`src/rtl/spi_regs_ctrl.sv`:
```
// spi_regs_ctrl: SPI mode-0 slave to 4-byte register bank (0 LED rw, 1 SCRATCH rw, 2 ID ro, 3 WRCNT ro); ports clk_i/rst_i, spi_sck_i/spi_cs_i/spi_mosi_i in, spi_miso_o, led_o, wr_stb_o/wr_addr_o/wr_data_o out; define SPI_REGS_CTRL_BURST_EN for per-byte address auto-increment.
module spi_regs_ctrl #(
  parameter int ADDR_W = 2,
  parameter logic [7:0] ID_VALUE = 8'hA5
) (
  input  logic              clk_i,
  input  logic              rst_i,
  input  logic              spi_sck_i,
  input  logic              spi_cs_i,
  input  logic              spi_mosi_i,
  output logic              spi_miso_o,
  output logic [7:0]        led_o,
  output logic              wr_stb_o,
  output logic [ADDR_W-1:0] wr_addr_o,
  output logic [7:0]        wr_data_o
);
  typedef enum logic [1:0] {IDLE, CMD, DATA} state_t;
  state_t state;
  logic [2:0] sck_p, cs_p;
  logic [1:0] mosi_p, settle;
  logic sck_rise, sck_fall, cs_rise, cs_fall, mosi_b, armed, rw, byte_done, wr_ok;
  logic [2:0] cnt;
  logic [7:0] rx, tx, scratch, wrcnt, byte_in, rd_data;
  logic [ADDR_W-1:0] addr, cmd_addr, next_addr, rd_addr;
  always_comb begin
    byte_in = {rx[6:0], mosi_b};
    byte_done = sck_rise && cnt == 3'd7;
    cmd_addr = byte_in[ADDR_W-1:0];
`ifdef SPI_REGS_CTRL_BURST_EN
    next_addr = addr + ADDR_W'(1);
`else
    next_addr = addr;
`endif
    rd_addr = (state == CMD) ? cmd_addr : next_addr;
    rd_data = (rd_addr == ADDR_W'(0)) ? led_o :
              (rd_addr == ADDR_W'(1)) ? scratch :
              (rd_addr == ADDR_W'(2)) ? ID_VALUE :
              (rd_addr == ADDR_W'(3)) ? wrcnt : 8'h00;
    wr_ok = addr < ADDR_W'(2);
  end
  assign spi_miso_o = (state == DATA && rw) ? tx[7] : 1'b0;
  always_ff @(posedge clk_i) begin
    if (rst_i) begin
      sck_p <= 3'b000;
      cs_p <= 3'b111;
      mosi_p <= 2'b00;
      {sck_rise, sck_fall, cs_rise, cs_fall, mosi_b} <= '0;
      settle <= 2'd0;
      armed <= 1'b0;
      state <= IDLE;
      cnt <= 3'd0;
      rx <= 8'h00;
      tx <= 8'h00;
      rw <= 1'b0;
      addr <= '0;
      led_o <= 8'h00;
      scratch <= 8'h00;
      wrcnt <= 8'h00;
      wr_stb_o <= 1'b0;
      wr_addr_o <= '0;
      wr_data_o <= 8'h00;
    end else begin
      sck_p <= {sck_p[1:0], spi_sck_i};
      cs_p <= {cs_p[1:0], spi_cs_i};
      mosi_p <= {mosi_p[0], spi_mosi_i};
      sck_rise <= sck_p[1] & ~sck_p[2];
      sck_fall <= ~sck_p[1] & sck_p[2];
      cs_rise <= cs_p[1] & ~cs_p[2];
      cs_fall <= ~cs_p[1] & cs_p[2];
      mosi_b <= mosi_p[1];
      // cs pipeline holds its reset value for two cycles, so arming waits until it reflects the pin
      settle <= settle + {1'b0, settle != 2'd3};
      armed <= armed | (cs_p[1] & (settle == 2'd3));
      wr_stb_o <= 1'b0;
      if (cs_rise)
        state <= IDLE;
      else if (state == IDLE) begin
        if (cs_fall && armed) begin
          state <= CMD;
          cnt <= 3'd0;
        end
      end else if (sck_rise) begin
        rx <= byte_in;
        cnt <= cnt + 3'd1;
        if (byte_done) begin
          tx <= rd_data;
          if (state == CMD) begin
            rw <= byte_in[7];
            addr <= cmd_addr;
            state <= DATA;
          end else begin
            addr <= next_addr;
            if (!rw && wr_ok) begin
              if (addr == ADDR_W'(0)) led_o <= byte_in;
              if (addr == ADDR_W'(1)) scratch <= byte_in;
              wrcnt <= wrcnt + 8'd1;
              wr_stb_o <= 1'b1;
              wr_addr_o <= addr;
              wr_data_o <= byte_in;
            end
          end
        end
      end else if (sck_fall && state == DATA && cnt != 3'd0)
        // the fall right after a byte boundary keeps the freshly loaded bit7 on the line
        tx <= {tx[6:0], 1'b0};
    end
  end
endmodule

```
`config.mk`:
```
export PLATFORM = ihp-sg13g2
export DESIGN_NAME = spi_regs_ctrl
export DESIGN_NICKNAME = d
export VERILOG_FILES = /design/src/rtl/spi_regs_ctrl.sv
export SDC_FILE = /design/constraint.sdc
export NUM_CORES = 1
export LEC_CHECK = 0
export ABC_AREA = 1
export BUFFER_PORTS_ARGS = -buffer_cell sg13g2_buf_2
export CORE_UTILIZATION = 29
export DETAILED_ROUTE_END_ITERATION = 8
export PLACE_DENSITY = 0.46
export SYNTH_ARGS = -nofsm -noshare
export SYNTH_HDL_FRONTEND = slang
export SYNTH_SLANG_ARGS = --single-unit
```
`constraint.sdc`:
```
create_clock -name clk_i -period 2.9 [get_ports clk_i]
set_clock_uncertainty 0.05 [all_clocks]
set_input_delay 0.435 -clock clk_i [delete_from_list [all_inputs] [get_ports clk_i]]
set_output_delay 0.435 -clock clk_i [all_outputs]
set_load 0.01 [all_outputs]
```
Yosys cells after proc, flatten, opt, wreduce, memory -nomap -nowiden

Cells that the tools add are included.

$add $sub $neg: 3
$mul: 0
Div/mod/pow operators: 0
$lt $le $gt $ge: 1
Eq/ne operators: 11
Shift-type cells: 0
Multiplexer cells: 18
Bitwise gates (word level): 15
Reductions and logical operators: 26

Operators with widths:

| operator                                             | number |
|---|---|
| 2-to-1 mux 8 bit                                     | 7 |
| AND reduction 7 bit                                  | 2 |
| 2-to-1 mux 2 bit                                     | 6 |
| AND reduction 4 bit                                  | 3 |
| 2-to-1 mux 3 bit                                     | 3 |
| inverter 1 bit                                       | 9 |
| adder 8 x 1 -> 8 bit (second input constant)         | 1 |
| equality test 2 bit (second input constant)          | 4 |
| nonzero test 2 bit                                   | 4 |
| equality test 2 x 1 -> 1 bit (second input constant) | 3 |
| logical AND 1 bit                                    | 6 |
| zero test 2 bit                                      | 3 |
| AND reduction 3 bit                                  | 2 |
| AND reduction 6 bit                                  | 1 |
| OR reduction 6 bit                                   | 1 |
| AND 1 bit                                            | 5 |
| AND reduction 5 bit                                  | 1 |
| != test 2 x 1 -> 1 bit (second input constant)       | 2 |
| adder 3 x 1 -> 3 bit (second input constant)         | 1 |
| equality test 3 bit (second input constant)          | 1 |
| nonzero test 3 bit                                   | 1 |
| adder 2 x 1 -> 2 bit                                 | 1 |
| less-than comparator 2 bit (second input constant)   | 1 |
| 2-to-1 mux 1 bit                                     | 2 |
| 4 further kinds                                      | 4 |

Flip-flop bits (word level): 74
Latch bits: 0
RAM bits: 0
ROM bits: 0
Input bits: 5
Output and inout bits: 20
Word-level logic and storage cells: 96
Memories: 0

Longest topological paths before layout

Gate-level depths: netlist of the first run.

Depth in word-level cells: 9
Gate-level depth with buffers: 11
Mapped depth without buffers: 11

Worst setup path after synthesis of the first run

No wires, ideal clock.

Kind: input to register
Start: input rst_i
End: register wr_addr_o[1]
Setup time: 119 ps
Arrival: 1,000 ps
Data required time: 2,731 ps
Setup slack: 1,732 ps
Stages on the path: 5
Buffers on the path: 3
Cells stage by stage: buf_1 -> inv_1 -> buf_2 -> buf_1 -> and3_1

RTL lines:

| element              | line | text |
|---|---|---|
| start, declared      | 7    | `input logic rst_i,` |
| end signal, assigned | 98   | `wr_addr_o <= addr;` |
| end, declared        | 14   | `output logic [ADDR_W-1:0] wr_addr_o,` |

No word-level cell between the ends.

Final worst setup path of the first run

Start: register sck_rise
End: register wrcnt[2]

Cells in the longest elaborated chain, start to end: 2

Ends and longest elaborated chain:

| element                         | line | text |
|---|---|---|
| start, declared                 | 21   | `logic sck_rise, sck_fall, cs_rise, cs_fall, mosi_b, armed, rw, byte_done, wr_ok;` |
| start signal, assigned          | 66   | `sck_rise <= sck_p[1] & ~sck_p[2];` |
| logical AND 1 bit               | 27   | `byte_done = sck_rise && cnt == 3'd7;` |
| AND reduction 6 bit (no line) * | -    |  |
| end signal, assigned            | 96   | `wrcnt <= wrcnt + 8'd1;` |
| end, declared                   | 23   | `logic [7:0] rx, tx, scratch, wrcnt, byte_in, rd_data;` |

Every way passes the cells marked *; elsewhere a longest branch is shown, timed or not.
A chain may end at the register's enable or synchronous reset.

==> results of run 1 <==
==> synth_stat cells, drive strengths merged <==
cell	number
inv	56
o21ai	48
dfrbpq	74
a21oi	51
nand3	14
nor2b	8
nand4	2
nor3	18
and3	2
nand3b	1
buf	15
nor2	44
nand2b	9
nor4	1
tiehi	1
nand2	56
xnor2	2
==> per-layer routing <==
metal	routed length, µm	GRT usage (%)	vias to the layer above
Metal1	-	-	1550
Metal2	6150	12.4	1173
Metal3	5220	8.23	25
Metal5	0	0	-
Metal4	165	0	0
==> path summary, 6_finish.rpt <==
check / end / slack (ns) / cells past startpoint
worst max-delay path: wrcnt[2] / 1.44 / 8
worst min-delay path: sck_rise / 0.21 / 1
worst min register to register: sck_rise / 0.21 / 1
worst max register to register: wrcnt[2] / 1.44 / 8
==> sequential cells by signal, indices dropped and copies added (netlist names), 3 cells and up <==
register	flops
wrcnt	8
tx	8
cnt	3
wr_data_o	8
sck_p	3
cs_p	3
rx	7
led_o	8
scratch	8
==> power by group through the flow <==
stage               clock network [µW]  logic, µW  registers (µW)
floorplan                            0       64.6            1420
global placement                     0       84.6            1420
detailed placement                   0       84.7            1420
CTS                               1220       85.0            1410
global route                      1260        100            1410
finish                            1180       85.2            1410
==> logic make-up (layout without fill, tap and decap cells) <==
group,after synthesis,in the layout
simple gates,155,155
compound gates,99,99
flops,74,74
buf+inv,71,127
xor+xnor,2,2
other cells,1,74
==> stage by stage <==
stage / hold WS (ns) / cell area [µm²] / total power (µW)
after floorplan: 0.181 / 6850 / 1480
after global placement: 0.196 / 7110 / 1500
after detailed placement: 0.198 / 7110 / 1500
after CTS: 0.205 / 7890 / 2710
after global routing: 0.202 / 7890 / 2760
final: 0.206 / 7890 / 2670
==> cell type report <==
cell class                      instances  area, µm²
Clock buffer                           17        749
Clock inverter                          6       32.7
Fill cell                            1378      13200
Inverter                               56        321
Multi-Input combinational cell        256       2230
Sequential cell                        74       3630
Tie cell                               74        537
Timing Repair Buffer                   48        392
==> summary.md, run 1 <==
| Metric | Value |
|---|---|
| Min-delay src | `sck_p[2]` |
| Clk pwr share | `between 40 and 50%` |
| Synthesized flop and latch total | `74` |
| DR vias/cell | `5.18` |
| Most frequent cells in the layout | `74 x dfrbpq_1, 74 x tiehi, 57 x inv_1` |
| Worst setup margin | `about 1.4 ns` |
| CTS tree | `done` |
| Crit-path max cell delay | `0.22 ns` |
| Worst Setup Start Kind | `flop` |
| Sw power | `about 420 µW` |
| Synth Cell Area | `6320 µm²` |
| Initial antenna violation count | `0` |
| Clk sinks | `74` |
| Comb power frac | `approximately 3.2%` |
| Rel. slew slack | `just under 90%` |
| First-pass GRT wire length | `around 19 mm` |
| Postcts setup bufs | `0` |
| VDD IR max | `0.0104 V` |
| Pre-CTS WS | `about 1.4 ns` |
| Setup TNS | `0 ns` |
| Clock buffer depth | `2` |
| GPL Wtd Cong | `0.456` |
| Port buffer count | `24` |
| Grt ovf | `0` |
| Die ar. | `~33000 µm²` |
| Reg clk slew, reported paths | `around 0.030 ns` |
| Failing checks | `max-fanout violations` |
| Max-fanout violation count | `1` |
| Synth cell types | `24` |
| Max Cap Violations | `0` |
| Setup crit end kind | `flop` |
| Tot GR Track Use | `~5.1%` |
| P_int | `~2300 µW` |
| Share of the synthesized area in the top cell type | `57.4%` |
| Synth area leader | `dfrbpq_1` |
| Proportion of synthesized area in mux cells | `0%` |
| Initial Utilization | `between 20% and 30%` |
| Pwr Density | `339 nW/µm²` |
| Seq pwr share | `between 50% and 60%` |
| Tap cells | `0` |
| Fin. max-slew vios | `0` |
| DR vias | `about 2.7k` |
| Die width | `roughly 180 µm` |
| Num rows | `38` |
| Number of I/O pins | `25` |
| Yosys synthesis warning count | `1` |
| Core area | `around 21000 µm²` |
| DP HPWL | `approximately 9.0 mm` |
| Crit path from | `sck_rise` |
| Compound-cell area share of the yosys netlist | `14.2%` |
| Final Hold Viols | `0` |
| Hold Path Class | `reg2reg` |
| CTS root buf | `buf_8` |
| CTS Buf Count | `17` |
| Nets | `approximately 530` |
| # DRC | `0` |
| Crit path cell chain | `inv_2 > nor3_2 > nand2_2 > buf_1 > buf_1 > nor3_1 > nor2_1 > nor3_1` |
| Placed cells | `~510` |
| Largest family of logic cells by synthesized area | `simple AND/OR/NAND/NOR gates` |
| Initial drt markers | `93` |
| Max FO, Critical Path | `8` |
| Final setup fails | `0` |
| Post-Route WL | `11.5 mm` |
| Switching Fraction | `about 16%` |
| WL/cell | `~22 µm` |
| Critical path class | `reg2reg` |
| Ratio of cells with drive above 1 in the final layout | `11.3%` |
| Slew @ Worst Pin | `0.275 ns` |
| H-tree depth | `4` |
| Tmin final | `around 1.5 ns` |
| Slowest CP cell | `dfrbpq_1` |
| Sequential area share after synthesis | `between 50% and 60%` |
| Number of global-route vias before repair | `just under 3k` |
| Crit-path leading delay family | `simple AND/OR/NAND/NOR gates` |
| RSZ-0062 raised after global routing | `false` |
| Largest net degree at the start of global routing | `17` |
| Worst skew pair latency | `approximately 0.29 ns` |
| Leakage power | `~0.86 µW` |
| Finished Layout Cells | `about 530` |
| Average cell area after synthesis | `roughly 16 µm²` |
| Status | `complete, but fails checks` |
| XOR/XNOR Fraction of Synth Area | `0.460%` |
| Post-CTS Hold Fix Bufs | `0` |
| CTS resizes | `0` |
| Simple-gate share of the synthesized area | `between 20% and 30%` |
| Start of the worst register-to-register path | `sck_rise` |
| TritonRoute pass-1 iters | `4` |
| Final ANT Viol Nets | `0` |
| Syn-to-layout area delta | `24.9%` |
| # diodes | `0` |
| WP data required | `roughly 3.0 ns` |
| Worst EP arrival | `about 1.6 ns` |
| Final core utilization | `between 30 and 40%` |
| Overall die height | `roughly 180 µm` |
| Crit path buffers/inverters | `3` |
| Area contributors post-synth | `dfrbpq_1 57%, a21oi_1 7.3%, o21ai_1 6.9%` |
| Final worst-path cycle share | `roughly 50%` |
| Syn Inst Count | `402` |
| Fmax | `about 680 MHz` |
No activity file was read; power rests on OpenSTA's default activity.
==> inputs of run 2 (changes only) <==
--- a/config.mk
+++ b/config.mk
@@ -9,7 +9,7 @@
 export BUFFER_PORTS_ARGS = -buffer_cell sg13g2_buf_2
 export CORE_UTILIZATION = 29
 export DETAILED_ROUTE_END_ITERATION = 8
-export PLACE_DENSITY = 0.46
+export PLACE_DENSITY = 0.48
 export SYNTH_ARGS = -nofsm -noshare
 export SYNTH_HDL_FRONTEND = slang
 export SYNTH_SLANG_ARGS = --single-unit
==> constraint.sdc (replaced) <==
create_clock -name clk_i -period 1.33 [get_ports clk_i]
set_clock_uncertainty 0.05 [all_clocks]
set_input_delay 0.1995 -clock clk_i [delete_from_list [all_inputs] [get_ports clk_i]]
set_output_delay 0.1995 -clock clk_i [all_outputs]
set_load 0.01 [all_outputs]
==> summary.md, run 2 (same netlist as run 1, synthesis figures left out) <==
| Metric | Value |
|---|---|
| Most common cell after layout, fill and taps aside | `tiehi` |
| WP data required | `1.45 ns (-1.56 ns)` |
| Leakage power | `0.839 µW (-1.9%)` |
| Number of global-route vias before repair | `2926 (-0.068%)` |
| Worst hold path endpoint | `settle[1]` |
| Final Cell Area | `8120 µm² (+2.9%)` |
| Worst skew pair latency | `0.29 ns (about the same)` |
| Worst EP arrival | `1.33 ns (-0.25 ns)` |
| Final Hold Viols | `0 (unchanged)` |
| Tot GR Track Use | `4.92% (-0.13 points)` |
| Fin. max-slew vios | `0 (unchanged)` |
| Syn-to-layout area delta | `28.6%` |
| Final core utilization | `38.5% (+1.1 points)` |
| Num rows | `38 (unchanged)` |
| Worst flop-to-flop path endpoint | `scratch[1]` |
| Overall die height | `183 µm (unchanged)` |
| Switching Fraction | `15.4% (-0.29 points)` |
| CTS root buf | `buf_8` |
| Worst Setup Start Kind | `flop` |
| Finished Layout Cells | `550 (+3.6%)` |
| TritonRoute pass-1 iters | `4 (unchanged)` |
| Initial Utilization | `29.9% (unchanged)` |
| Clk sinks | `74 (unchanged)` |
| Final worst-path cycle share | `90.8% (+40 points)` |
| Reg clk slew, reported paths | `0.03 ns (about the same)` |
| DP HPWL | `8.65 mm (-4.2%)` |
| Final ANT Viol Nets | `0 (unchanged)` |
| Tap cells | `0 (unchanged)` |
| Initial drt markers | `126 (+35%)` |
| Sw power | `896 µW (+110%)` |
| Failing checks | `max-fanout violations` |
| Most frequent cells in the layout | `74 x tiehi, 73 x dfrbpq_1, 56 x inv_1` |
| Initial antenna violation count | `0 (unchanged)` |
| Metal4 Usage GRT | `0% (unchanged)` |
| Hold_ws | `0.0264 ns (-0.180 ns)` |
| Fmax | `828 MHz (+21%)` |
| # DRC | `0 (unchanged)` |
| Seq pwr share | `52.7% (about the same)` |
| Ratio of cells with drive above 1 in the final layout | `12.9% (+1.6 points)` |
| Reg-to-reg setup timing slack | `0.12 ns (-1.32 ns)` |
| Setup TNS | `0 ns (unchanged)` |
| Clk pwr share | `44.0% (-0.2 points)` |
| # diodes | `0 (unchanged)` |
| Post-Route WL | `11.3 mm (-2.0%)` |
| Global routing's busiest layer | `Metal2` |
| Slew @ Worst Pin | `0.273 ns (-0.00199 ns)` |
| Final setup fails | `0 (unchanged)` |
| H-tree depth | `4 (unchanged)` |
| Clock buffer depth | `2 (unchanged)` |
| RSZ-0062 raised after global routing | `false` |
| Die width | `183 µm (unchanged)` |
| DR vias/cell | `5.03 (-2.8%)` |
| Nets | `551 (+3.6%)` |
| Hold Path Class | `in2reg` |
| Critical path class | `reg2reg` |
| Largest net degree at the start of global routing | `17 (unchanged)` |
| Start of the worst register-to-register path | `cnt[0]` |
| First-pass GRT wire length | `18.2 mm (-1.9%)` |
| Max-fanout violation count | `1 (unchanged)` |
| P_int | `4920 µW (+120%)` |
| CTS Buf Count | `17 (unchanged)` |
| Rel. slew slack | `89.1% (about the same)` |
| Tmin final | `1.21 ns (-0.255 ns)` |
| Port buffer count | `24 (unchanged)` |
| GPL Wtd Cong | `0.456 (unchanged)` |
| Placed cells | `520 (+2.4%)` |
| Min-delay src | `rst_i` |
| Comb power frac | `3.3% (about the same)` |
| Metal2 global-route usage | `12.4% (unchanged)` |
| R2R depth | `9 (+1)` |
| Metal3 Use GR | `7.76% (-0.47 points)` |
| Dpl cell area | `7230 µm² (+1.7%)` |
| Status | `complete, but fails checks` |
| Die ar. | `33300 µm² (unchanged)` |
| Max FO, Critical Path | `6 (-2)` |
| Max Cap Violations | `0 (unchanged)` |
| Setup crit end kind | `flop` |
| VDD IR max | `0.0130 V (+26%)` |
| Core area | `21100 µm² (unchanged)` |
| WL/cell | `20.5 µm (-5.4%)` |
| Grt ovf | `0 (unchanged)` |
| Pwr Density | `717 nW/µm² (+110%)` |
| DR vias | `2767 (+0.69%)` |
| Worst hold path depth | `2 (+1)` |
| Number of I/O pins | `25 (unchanged)` |
| CTS tree | `done` |
run 2: cell count changes in the layout (fill, tap and decap cells not counted), moves of 2 or more:
cell	delta
buf_4	+5
buf_1	+8
dlygate4sd3_1	+3
buf_2	+2
run 2: worst max-delay path by stage:
stage | startpoint | endpoint
finish | cnt[0] | scratch[1]
global route | cnt[0] | wrcnt[4]
CTS | state[0] | tx[1]
detailed placement | cnt[0] | wrcnt[2]
global placement | state[0] | tx[1]
floorplan | state[0] | tx[7]
run 2: layout make-up:
| cell class | count | area [µm²] |
|---|---|---|
| clock buffer | 17 | 749 |
| clock inverter | 6 | 32.7 |
| fill | 1388 | 13000 |
| inverter | 56 | 323 |
| multi-input combinational | 256 | 2240 |
| sequential | 74 | 3630 |
| tie | 74 | 537 |
| timing repair buffer | 67 | 613 |
run 2: layer usage:
| layer | vias to the layer above | routed length (µm) | share of wire, % |
|---|---|---|---|
| Metal1 | 1585 | - | - |
| Metal2 | 1165 | 6260 | 55 |
| Metal3 | 17 | 4940 | 44 |
| Metal4 | 0 | 102 | 0.90 |
| Metal5 | - | 0 | 0 |
run 2: power groups by stage:
stage               logic [µW]  registers (µW)  clock network (µW)
finish                     194            3070                2560
global route               224            3070                2720
CTS                        191            3070                2620
detailed placement         187            3090                   0
global placement           187            3090                   0
floorplan                  141            3090                   0
run 2: timing repair:
item | 4_1_cts | 5_1_grt
setup endpoints to repair | 0 | 6
hold buffers | 2 | 1
resized for setup | 0 | 6
hold endpoints to repair | 2 | 1
setup buffers | 0 | 4
run 2: worst max-delay path, stage by stage (launching register included):
cell      delay [ns]
dfrbpq_1        0.20
nand2_1         0.11
nor3_2          0.10
nand2_2         0.11
buf_4           0.10
inv_4           0.05
nand2_2         0.09
buf_1           0.13
o21ai_1         0.11
a21oi_1         0.05
run 2: through the flow:
step / worst slack, ns / power (µW)
finish: 0.122 / 5820
global route: 0.00661 / 6020
CTS: 0.0795 / 5880
detailed placement: 0.0852 / 3280
global placement: 0.0849 / 3280
floorplan: 0.264 / 3230
